===== src/rtl/ddr3_pkg.sv =====
// Shared types and helpers for the DDR3 power-up sequencer.
package ddr3_pkg;

    typedef enum logic [2:0] {
        WAIT_LOCK = 3'd0,
        STABLE    = 3'd1,
        RST_LOW   = 3'd2,
        CKE_WAIT  = 3'd3,
        INIT      = 3'd4,
        READY     = 3'd5
    } pwrup_state_t;

    function automatic int unsigned us_to_cyc(input int unsigned us, input int unsigned clk_mhz);
        return us * clk_mhz;
    endfunction

    function automatic int unsigned max_u(input int unsigned a, input int unsigned b);
        return (a > b) ? a : b;
    endfunction

endpackage


===== src/rtl/sync2.sv =====
// Two-flop synchronizer for a single asynchronous level signal.
module sync2 (
    input  logic clk,
    input  logic resetn,
    input  logic i_d,
    output logic o_q
);

    logic r_meta;
    logic r_sync;

    // Two-stage capture of the asynchronous input
    always_ff @(posedge clk) begin
        if (!resetn) begin
            r_meta <= 1'b0;
            r_sync <= 1'b0;
        end else begin
            r_meta <= i_d;
            r_sync <= r_meta;
        end
    end

    assign o_q = r_sync;

endmodule


===== src/rtl/ddr3_pwrup_seq.sv =====
// DDR3 power-up sequencer: waits for stable PLL lock, times RESET#/CKE,
// then hands off to the controller init engine via req/ack.
module ddr3_pwrup_seq
    import ddr3_pkg::*;
#(
    parameter int unsigned CLK_MHZ          = 32'd100,
    parameter int unsigned LOCK_STABLE_CYC  = 32'd1024,
    parameter int unsigned T_RESET_US       = 32'd200,
    parameter int unsigned T_CKE_US         = 32'd500,
    parameter int unsigned INIT_TIMEOUT_CYC = 32'd65536
) (
    input  logic       clk,
    input  logic       resetn,
    input  logic       pll_lock,
    output logic       ddr_reset_n,
    output logic       ddr_cke,
    output logic       ctrl_rst_n,
    output logic       init_req,
    input  logic       init_ack,
    output logic       ready,
    output logic [7:0] restart_cnt
);

    localparam int unsigned T_RESET_CYC = us_to_cyc(T_RESET_US, CLK_MHZ);
    localparam int unsigned T_CKE_CYC   = us_to_cyc(T_CKE_US, CLK_MHZ);
    localparam int unsigned MAX_CYC     = max_u(max_u(LOCK_STABLE_CYC, T_RESET_CYC),
                                                max_u(T_CKE_CYC, INIT_TIMEOUT_CYC));
    localparam int unsigned CNT_W       = (MAX_CYC > 32'd1) ? $clog2(MAX_CYC) : 32'd1;

    localparam logic [CNT_W-1:0] LOCK_END    = CNT_W'(LOCK_STABLE_CYC - 32'd1);
    localparam logic [CNT_W-1:0] RESET_END   = CNT_W'(T_RESET_CYC - 32'd1);
    localparam logic [CNT_W-1:0] CKE_END     = CNT_W'(T_CKE_CYC - 32'd1);
    localparam logic [CNT_W-1:0] TIMEOUT_END = CNT_W'(INIT_TIMEOUT_CYC - 32'd1);

    pwrup_state_t     r_state;
    pwrup_state_t     w_next_state;
    logic [CNT_W-1:0] r_cnt;
    logic [CNT_W-1:0] w_cnt_next;
    logic             w_lock_s;
    logic             w_abort;
    logic [7:0]       r_restart_cnt;
    logic             r_ddr_reset_n;
    logic             r_ddr_cke;
    logic             r_ctrl_rst_n;
    logic             r_init_req;
    logic             r_ready;
    logic             w_ddr_reset_n;
    logic             w_ddr_cke;
    logic             w_ctrl_rst_n;
    logic             w_init_req;
    logic             w_ready;

    sync2 u_lock_sync (
        .clk    (clk),
        .resetn (resetn),
        .i_d    (pll_lock),
        .o_q    (w_lock_s)
    );

    // Next-state logic; lock loss past STABLE overrides everything and counts as an abort
    always_comb begin
        w_next_state = r_state;
        w_abort      = 1'b0;
        case (r_state)
            WAIT_LOCK: begin
                if (w_lock_s) w_next_state = STABLE;
                else          w_next_state = WAIT_LOCK;
            end
            STABLE: begin
                if (!w_lock_s)              w_next_state = WAIT_LOCK;
                else if (r_cnt == LOCK_END) w_next_state = RST_LOW;
                else                        w_next_state = STABLE;
            end
            RST_LOW: begin
                if (!w_lock_s) begin
                    w_next_state = WAIT_LOCK;
                    w_abort      = 1'b1;
                end else if (r_cnt == RESET_END) begin
                    w_next_state = CKE_WAIT;
                end else begin
                    w_next_state = RST_LOW;
                end
            end
            CKE_WAIT: begin
                if (!w_lock_s) begin
                    w_next_state = WAIT_LOCK;
                    w_abort      = 1'b1;
                end else if (r_cnt == CKE_END) begin
                    w_next_state = INIT;
                end else begin
                    w_next_state = CKE_WAIT;
                end
            end
            INIT: begin
                if (!w_lock_s) begin
                    w_next_state = WAIT_LOCK;
                    w_abort      = 1'b1;
                end else if (init_ack) begin
                    w_next_state = READY;
                end else if (r_cnt == TIMEOUT_END) begin
                    w_next_state = RST_LOW;
                    w_abort      = 1'b1;
                end else begin
                    w_next_state = INIT;
                end
            end
            READY: begin
                if (!w_lock_s) begin
                    w_next_state = WAIT_LOCK;
                    w_abort      = 1'b1;
                end else begin
                    w_next_state = READY;
                end
            end
            default: begin
                w_next_state = WAIT_LOCK;
            end
        endcase
    end

    // Counter restarts on every state change; untimed states hold it at zero
    always_comb begin
        w_cnt_next = r_cnt + CNT_W'(1);
        if ((w_next_state != r_state) || (r_state == WAIT_LOCK) || (r_state == READY)) begin
            w_cnt_next = {CNT_W{1'b0}};
        end else begin
            w_cnt_next = r_cnt + CNT_W'(1);
        end
    end

    // Output decode of the upcoming state so the registered pins track the state register
    always_comb begin
        w_ddr_reset_n = 1'b0;
        w_ddr_cke     = 1'b0;
        w_ctrl_rst_n  = 1'b0;
        w_init_req    = 1'b0;
        w_ready       = 1'b0;
        case (w_next_state)
            CKE_WAIT: begin
                w_ddr_reset_n = 1'b1;
                w_ctrl_rst_n  = 1'b1;
            end
            INIT: begin
                w_ddr_reset_n = 1'b1;
                w_ddr_cke     = 1'b1;
                w_ctrl_rst_n  = 1'b1;
                w_init_req    = 1'b1;
            end
            READY: begin
                w_ddr_reset_n = 1'b1;
                w_ddr_cke     = 1'b1;
                w_ctrl_rst_n  = 1'b1;
                w_ready       = 1'b1;
            end
            default: begin
                w_ddr_reset_n = 1'b0;
            end
        endcase
    end

    // State, counter, outputs and saturating abort count
    always_ff @(posedge clk) begin
        if (!resetn) begin
            r_state       <= WAIT_LOCK;
            r_cnt         <= {CNT_W{1'b0}};
            r_restart_cnt <= 8'd0;
            r_ddr_reset_n <= 1'b0;
            r_ddr_cke     <= 1'b0;
            r_ctrl_rst_n  <= 1'b0;
            r_init_req    <= 1'b0;
            r_ready       <= 1'b0;
        end else begin
            r_state       <= w_next_state;
            r_cnt         <= w_cnt_next;
            r_ddr_reset_n <= w_ddr_reset_n;
            r_ddr_cke     <= w_ddr_cke;
            r_ctrl_rst_n  <= w_ctrl_rst_n;
            r_init_req    <= w_init_req;
            r_ready       <= w_ready;
            if (w_abort && (r_restart_cnt != 8'hFF)) begin
                r_restart_cnt <= r_restart_cnt + 8'd1;
            end else begin
                r_restart_cnt <= r_restart_cnt;
            end
        end
    end

    assign ddr_reset_n = r_ddr_reset_n;
    assign ddr_cke     = r_ddr_cke;
    assign ctrl_rst_n  = r_ctrl_rst_n;
    assign init_req    = r_init_req;
    assign ready       = r_ready;
    assign restart_cnt = r_restart_cnt;

endmodule


===== config.mk =====
export PLATFORM = asap7
export DESIGN_NAME = ddr3_pwrup_seq
export DESIGN_NICKNAME = d
export VERILOG_FILES = /design/src/rtl/ddr3_pkg.sv /design/src/rtl/sync2.sv /design/src/rtl/ddr3_pwrup_seq.sv
export SDC_FILE = /design/constraint.sdc
export NUM_CORES = 1
export LEC_CHECK = 0
export BUFFER_PORTS_ARGS = -buffer_cell BUFx2_ASAP7_75t_R
export CAP_MARGIN = 10
export CELL_PAD_IN_SITES_DETAIL_PLACEMENT = 0
export CELL_PAD_IN_SITES_GLOBAL_PLACEMENT = 1
export CORE_UTILIZATION = 40
export CORNER = TC
export CTS_BUF_LIST = BUFx8_ASAP7_75t_R
export DETAILED_ROUTE_END_ITERATION = 10
export PLACE_DENSITY_LB_ADDON = 0.1
export SYNTH_ARGS = -nofsm -noshare
export SYNTH_HDL_FRONTEND = slang
export SYNTH_SLANG_ARGS = --single-unit
export TNS_END_PERCENT = 10

===== constraint.sdc =====
# times in ps, capacitances in fF
create_clock -name clk -period 679 [get_ports clk]
set_input_delay 33.95 -clock clk [delete_from_list [all_inputs] [get_ports clk]]
set_output_delay 33.95 -clock clk [all_outputs]
set_load 5 [all_outputs]

==> qor.csv, run 1 <==
stage,metric,value,unit
run_status,status,finished clean,
critical_path,path_max_fanout,16,
floorplan,die_area,104,µm²
detailed_routing,finalWirelength,498,µm
critical_path,cp_slowest_cell,OR5x1,
logic_synthesis,synth.net_count,211,
sta,skew,2.29,ps
clock_network,clkLatencyLatePin,48,ps
grt,overflow,0,
flow_run,cap_violations,0,
critical_path,max_stage_delay,85,ps
power_and_ir_drop,ir_worst_vdd,1.07,mV
logic_synthesis,seq_area_frac_synth,0.347,
logic_synthesis,synth_fa_ha_area_frac,0,
place,dp_hpwl,360,µm
critical_path,critPathKind,reg2reg,
grt,grt-busiest-layer,M2,
critical_path,ff2ff_setup_slack,308,ps
floorplan,pin_count,17,
logic_synthesis,synthSimpleGateAreaFrac,0.363,
cells_and_area,synthToLayoutAreaGrowth,9.21,%
critical_path,r2r-end,r_cnt[14],
logic_synthesis,syn_area,26.9,µm²
clock_network,clockRootBuffer,BUFx8,
detailed_routing,via_per_inst,6.71,
detailed_routing,drc,0,
clock_network,cts_setup_buffers,0,
place,dpl_cell_area,28.3,µm²
grt,grt_use_total,0.0642,
critical_path,cp-end-kind,flip-flop,
place,place_congestion,0.525,
floorplan,die_w,10.2,µm
critical_path,path_delay_family,simple AND/OR/NAND/NOR gates,
detailed_routing,post_drt_wl_per_cell,1.80,µm
sta,timing.slew.headroom,0.640,
logic_synthesis,syn-instance-count,207,
sta,setup_viol,0,
clock_network,clock-sinks,32,
logic_synthesis,synth_compound_area_frac,0.109,
cells_and_area,fin_cells,277,
hold_path,whs_path_depth,2,
grt,grt_max_degree,17,
cells_and_area,layout-drive-gt1-share,0.327,
place,port_buffers,16,
detailed_routing,via_count,1858,
critical_path,start_kind,flip-flop,
critical_path,worstPathRequired,722,ps
hold_path,hold_start,pll_lock,
floorplan,rows,30,
clock_network,clk_pin_slew,15,ps
logic_synthesis,syn_avg_cell_area,0.130,µm²
critical_path,r2r_start,r_cnt[3],
sta,period_needed,371,ps
logic_synthesis,yosys.area_share.xor_xnor,0.0834,
place,dp_slack,309,ps
cells_and_area,n_antenna_cell,0,
cells_and_area,fin_nets,220,
grt,grt_pass1_vias,1785,
sta,finalCritPeriodShare,0.547,
sta,final-hold-violation-count,0,
sta,clock.fmax,2.69,GHz
clock_network,cts_tree,done,
grt,grtUsagem3,0.122,
grt,grt_pass1_wl,827,µm
floorplan,initial_core_util,0.408,
logic_synthesis,ys_ff_latch,32,
sta,fin_tns_setup,0,ps
logic_synthesis,synth_comb_area_leader,simple AND/OR/NAND/NOR gates,
detailed_routing,drtAntennaViolNets,0,
cells_and_area,finalInstanceArea,29.4,µm²
sta,tightest_slew,115,ps
logic_synthesis,yosysWarningCount,1,
clock_network,htreeDepth,2,
clock_network,cts_buffers,5,
floorplan,coreArea,66.0,µm²
critical_path,crit_arrival,414,ps
hold_path,hold_end,u_lock_sync.r_meta,
power_and_ir_drop,leakage,27.1,nW
cells_and_area,mostFrequentLayoutCell,DFFHQNx1,
sta,timing.final.ws_setup,308,ps
clock_network,hold_buffers,0,
sta,drv_slew,0,
cells_and_area,layout_common_cells,"32 x DFFHQNx1, 24 x INVx1, 16 x BUFx2",
critical_path,worstRegToRegCells,6,
floorplan,die_h,10.2,µm
hold_path,hp-class,in2reg,
logic_synthesis,synth.distinct_cells,36,
grt,m2_usage,0.146,
sta,rsz0062_at_grt,no,
detailed_routing,drtIter0Drc,58,
critical_path,critical_path.cell_chain,OR5x1 -> OR2x2 -> OR4x1 -> AO21x1 -> AO22x1 -> AND5x1,
power_and_ir_drop,p_per_area,3660,nW/µm²
grt,global_route.usage.m4,0.0224,
detailed_routing,drt_pass1_iterations,3,
clock_network,cts-resized-gates,0,
clock_network,cts_buffer_depth,2,
critical_path,critPathBufInv,0,
place,dp_cells,269,
worst max path at each step:
stage	start	end	slack (ps)	depth (start not counted)
finish	r_cnt[3]	r_cnt[14]	308	6
global route	r_cnt[0]	r_cnt[8]	299	6
global placement	r_cnt[3]	r_cnt[1]	311	5
floorplan	r_cnt[3]	r_cnt[10]	336	7
detailed placement	r_cnt[3]	r_cnt[15]	309	5
CTS	r_cnt[3]	r_cnt[14]	311	6
registers in the layout (all words and copies together) (netlist names):
| register | cells |
|---|---|
| u_lock_sync.r_meta | 1 |
| r_cnt | 16 |
| u_lock_sync.o_q | 1 |
| ready | 1 |
| init_req | 1 |
| restart_cnt | 8 |
| r_state | 3 |
| ctrl_rst_n | 1 |
report_power, final:
part	internal (mW)	total, mW	switching [mW]
Sequential	0.0562	0.0566	0.000388
Combinational	0.000800	0.00247	0.00165
Clock	0.0267	0.0486	0.0219
kinds of logic after synthesis:
group                     after synthesis
AOI/OAI and AO/OA                      24
DFF                                    32
and+or+nand+nor                        98
xor gates and xnor gates               14
buffers and inverters                  39
per-layer routing:
| metal | wire (µm) | share of wire |
|---|---|---|
| M7 | 0 | 0 |
| M3 | 234 | 0.47 |
| M4 | 32 | 0.064 |
| M5 | 16 | 0.032 |
| M6 | 0 | 0 |
| M2 | 214 | 0.43 |
area by class of cell:
class,instances,area (µm²)
Timing Repair Buffer,16,1.17
Clock inverter,3,0.219
Clock buffer,5,0.875
Sequential cell,32,9.33
Inverter,25,1.11
Tap cell,60,1.75
Multi-Input combinational cell,136,15.0
Fill cell,338,36.6
worst reg2reg max path: stages (launching register included):
cell and delay (ps):
DFFHQNx1 64, OR5x1 85, OR2x2 43, OR4x1 42
AO21x1 23, AO22x1 64, AND5x1 46
cell usage after synthesis, drive strengths merged:
| master | count | area [µm²] |
|---|---|---|
| DFFHQN | 32 | 9.33 |
| INV | 25 | 1.11 |
| AND3 | 15 | 1.43 |
| BUF | 14 | 1.53 |
| AND4 | 13 | 1.34 |
| AND5 | 11 | 1.28 |
| NOR2 | 11 | 1.02 |
| OR3 | 11 | 0.977 |
| AND2 | 10 | 0.875 |
| OR4 | 9 | 0.933 |
| XNOR2 | 8 | 1.28 |
| OAI21 | 7 | 0.816 |
| OR2 | 7 | 0.642 |
| XOR2 | 6 | 0.962 |
| NAND2 | 5 | 0.437 |
| OA21 | 4 | 0.408 |
| AO21 | 3 | 0.262 |
| OA211 | 3 | 0.350 |
| OR5 | 3 | 0.350 |
| AO31 | 2 | 0.467 |
| AOI21 | 2 | 0.233 |
| NOR3 | 2 | 0.321 |
| AO22 | 1 | 0.131 |
| AO32 | 1 | 0.131 |
| NAND3 | 1 | 0.160 |
| OAI22 | 1 | 0.146 |
metrics by stage:
stage / total power, mW / hold slack, ps / util
floorplan: 0.0607 / 40.0 / -
global placement: 0.0608 / 51.0 / 0.429
detailed placement: 0.0609 / 51.7 / 0.429
CTS: 0.108 / 5.35 / 0.445
global route: 0.110 / 4.72 / 0.445
finish: 0.108 / 5.20 / 0.445
(Power assumes the default switching activity.)
==> inputs of run 2 (changes only) <==
ABC_AREA = 1   (was default)
clock period = 330 ps   (was 679 ps; I/O delays follow)
==> run 2 against run 1 <==
- final area up 23%
- clock power increased by 130%
- die area grew 13%
- sequential power up 100%
- largest power group unchanged
- worst setup slack got worse by 290 ps
- worst hold slack gained 8.9 ps
- area after synthesis rose by 16%
==> qor.csv, run 2 <==
stage,metric,value,unit
logic_synthesis,synth.net_count,234,
detailed_routing,via_per_inst,5.63,
logic_synthesis,ys_ff_latch,32,
place,port_buffers,16,
detailed_routing,drtIter0Drc,45,
hold_path,whs_path_depth,3,
clock_network,cts-resized-gates,0,
sta,skew,1.87,ps
clock_network,clkLatencyLatePin,47,ps
sta,drv_slew,0,
place,dp_slack,18.6,ps
power_and_ir_drop,p_per_area,6490,nW/µm²
detailed_routing,m3_length,217,µm
logic_synthesis,syn_avg_cell_area,0.136,µm²
sta,clock.fmax,3.22,GHz
detailed_routing,drt_pass1_iterations,2,
logic_synthesis,synth_ff_type,DFFHQNx1,
hold_path,hold_end,ready,
logic_synthesis,synth.distinct_cells,29,
critical_path,r2r-end,r_cnt[3],
clock_network,clock-sinks,32,
hold_path,hp-class,in2reg,
logic_synthesis,yosys.area.top_type_share,0.299,
logic_synthesis,syn-instance-count,230,
power_and_ir_drop,leakage,33.6,nW
critical_path,cp-end-kind,flip-flop,
clock_network,cts_setup_buffers,0,
logic_synthesis,seq_area_frac_synth,0.299,
grt,overflow,0,
floorplan,die_w,10.8,µm
grt,grt-busiest-layer,M2,
critical_path,start_kind,flip-flop,
critical_path,crit_top_cell,NOR2x2,
detailed_routing,finalWirelength,471,µm
grt,m2_usage,0.123,
logic_synthesis,yosysWarningCount,1,
logic_synthesis,syn_area,31.2,µm²
sta,fin_tns_setup,0,ps
grt,grt_use_total,0.0520,
clock_network,clockRootBuffer,BUFx8,
sta,tightest_slew,65.5,ps
critical_path,max_stage_delay,66,ps
detailed_routing,wl_m4,20,µm
run_status,status,finished clean,
place,place_congestion,0.531,
cells_and_area,regMostFlops,r_cnt,
flow_run,cap_violations,0,
sta,period_needed,310,ps
floorplan,coreArea,76.0,µm²
sta,setup_viol,0,
logic_synthesis,synthTopCellsByArea,"DFFHQNx1 30%, NOR3x2 9.3%, XOR2x2 8.2%",
clock_network,cts_tree,done,
grt,grtUsagem3,0.0959,
critical_path,cp_slowest_cell,DFFHQNx1,
critical_path,critical_path.cell_chain,NOR2x2 -> NAND2x2 -> NOR2x2 -> AOI21x1 -> INVx2 -> NAND3x1 -> OAI21x1 -> XOR2x2 -> BUFx3 -> NOR3x1,
place,dp_hpwl,380,µm
critical_path,worstRegToRegCells,10,
cells_and_area,fin_nets,268,
cells_and_area,n_antenna_cell,0,
sta,rsz0062_at_grt,no,
floorplan,initial_core_util,0.410,
cells_and_area,finalInstanceArea,36.2,µm²
detailed_routing,via_count,1846,
grt,grt_max_degree,12,
floorplan,die_h,10.8,µm
cells_and_area,layout_common_cells,"32 x DFFHQNx1, 29 x INVx1, 26 x NAND2x1",
clock_network,clk_pin_slew,14,ps
critical_path,ff2ff_setup_slack,20,ps
grt,global_route.usage.m4,0.0177,
sta,finalCritPeriodShare,0.940,
critical_path,crit_arrival,350,ps
logic_synthesis,synth.top_cells.by_count,"32 x DFFHQNx1, 29 x INVx1, 26 x NAND2x1",
sta,final-hold-violation-count,0,
detailed_routing,post_drt_wl_per_cell,1.44,µm
clock_network,cts_buffer_depth,2,
logic_synthesis,synth_top_area_cell,DFFHQNx1,
power_and_ir_drop,ir_worst_vdd,1.64,mV
place,dp_cells,318,
critical_path,path_max_fanout,6,
logic_synthesis,yosysMostFrequentCell,DFFHQNx1,
cells_and_area,fin_cells,328,
critical_path,critPathKind,reg2reg,
cells_and_area,mostFrequentLayoutCell,DFFHQNx1,
cells_and_area,synthToLayoutAreaGrowth,16.0,%
detailed_routing,drc,0,
logic_synthesis,async_reset_ff_frac,0,
critical_path,worstPathRequired,370,ps
floorplan,rows,32,
critical_path,r2r_start,r_cnt[1],
sta,timing.slew.headroom,0.795,
cells_and_area,layout-drive-gt1-share,0.371,
place,dpl_cell_area,34.8,µm²
sta,timing.final.ws_setup,19.9,ps
detailed_routing,wl_m2,219,µm
grt,grt_pass1_vias,1760,
clock_network,cts_buffers,5,
detailed_routing,drtAntennaViolNets,0,
hold_path,hold_start,resetn,
floorplan,die_area,117,µm²
floorplan,pin_count,17,
cells_and_area,largest_register_ffs,16,
grt,grt_pass1_wl,794,µm
sta,whs,14.1,ps
clock_network,htreeDepth,2,
## run 2: cell types whose count changed in the layout (fill, tap and decap cells not counted), sizes merged, moves of 12 or more
cell | previous run | this run
AND4 | 13 | 1
NAND2 | 5 | 29
NOR2 | 11 | 24
NOR3 | 2 | 18
BUF | 21 | 42
## run 2: per-stage QoR
| step | util | power [mW] |
|---|---|---|
| floorplan | - | 0.125 |
| global route | 0.476 | 0.240 |
| global placement | 0.457 | 0.127 |
| finish | 0.476 | 0.235 |
| CTS | 0.476 | 0.237 |
| detailed placement | 0.457 | 0.127 |
## run 2: report_power, final
group,total (mW),switching (mW),internal [mW]
clock,0.111,0.0395,0.0716
combinational,0.00733,0.00435,0.00295
sequential,0.116,0.000488,0.116
## run 2: how the worst max path moves through the flow
stage / from / endpoint / slack (ps)
2_1_floorplan: r_cnt[0] / r_cnt[10] / 12
3_3_place_gp: r_cnt[1] / r_cnt[3] / 21
3_5_place_dp: r_cnt[1] / r_cnt[2] / 19
4_1_cts: r_cnt[1] / r_cnt[3] / 19
5_1_grt: r_cnt[1] / r_cnt[15] / 7
6_report: r_cnt[1] / r_cnt[3] / 20
## run 2: what timing repair did
action	CTS	global route
setup endpoints to repair	0	0
hold buffers	3	0
hold endpoints to repair	4	0
## run 2: kinds of logic after synthesis
group           after synthesis  synth area share
buf+inv                      41            0.0827
compound gates               33             0.110
simple gates                104             0.406
flops                        32             0.299
xor+xnor                     20             0.103
## run 2: per-layer routing
metal,vias to the layer above,part of all wire
M7,-,0
M5,0,0.030
M6,0,0
M3,50,0.46
M1,780,-
M2,1001,0.46
M4,15,0.042
## run 2: critical path, delay by kind of cell, from the launching register on
kind / cells / cell delay, ps
DFF: 1 / 66
AOI/OAI and AO/OA: 2 / 36
xor gates and xnor gates: 1 / 41
and+or+nand+nor: 5 / 109
buffers and inverters: 2 / 48
## run 2: final cells by class
| type | count | area [µm²] |
|---|---|---|
| fill | 405 | 39.8 |
| multi-input combinational | 157 | 19.3 |
| timing repair buffer | 35 | 2.96 |
| inverter | 33 | 1.53 |
| tap | 64 | 1.87 |
| sequential | 32 | 9.33 |
| clock buffer | 7 | 1.22 |
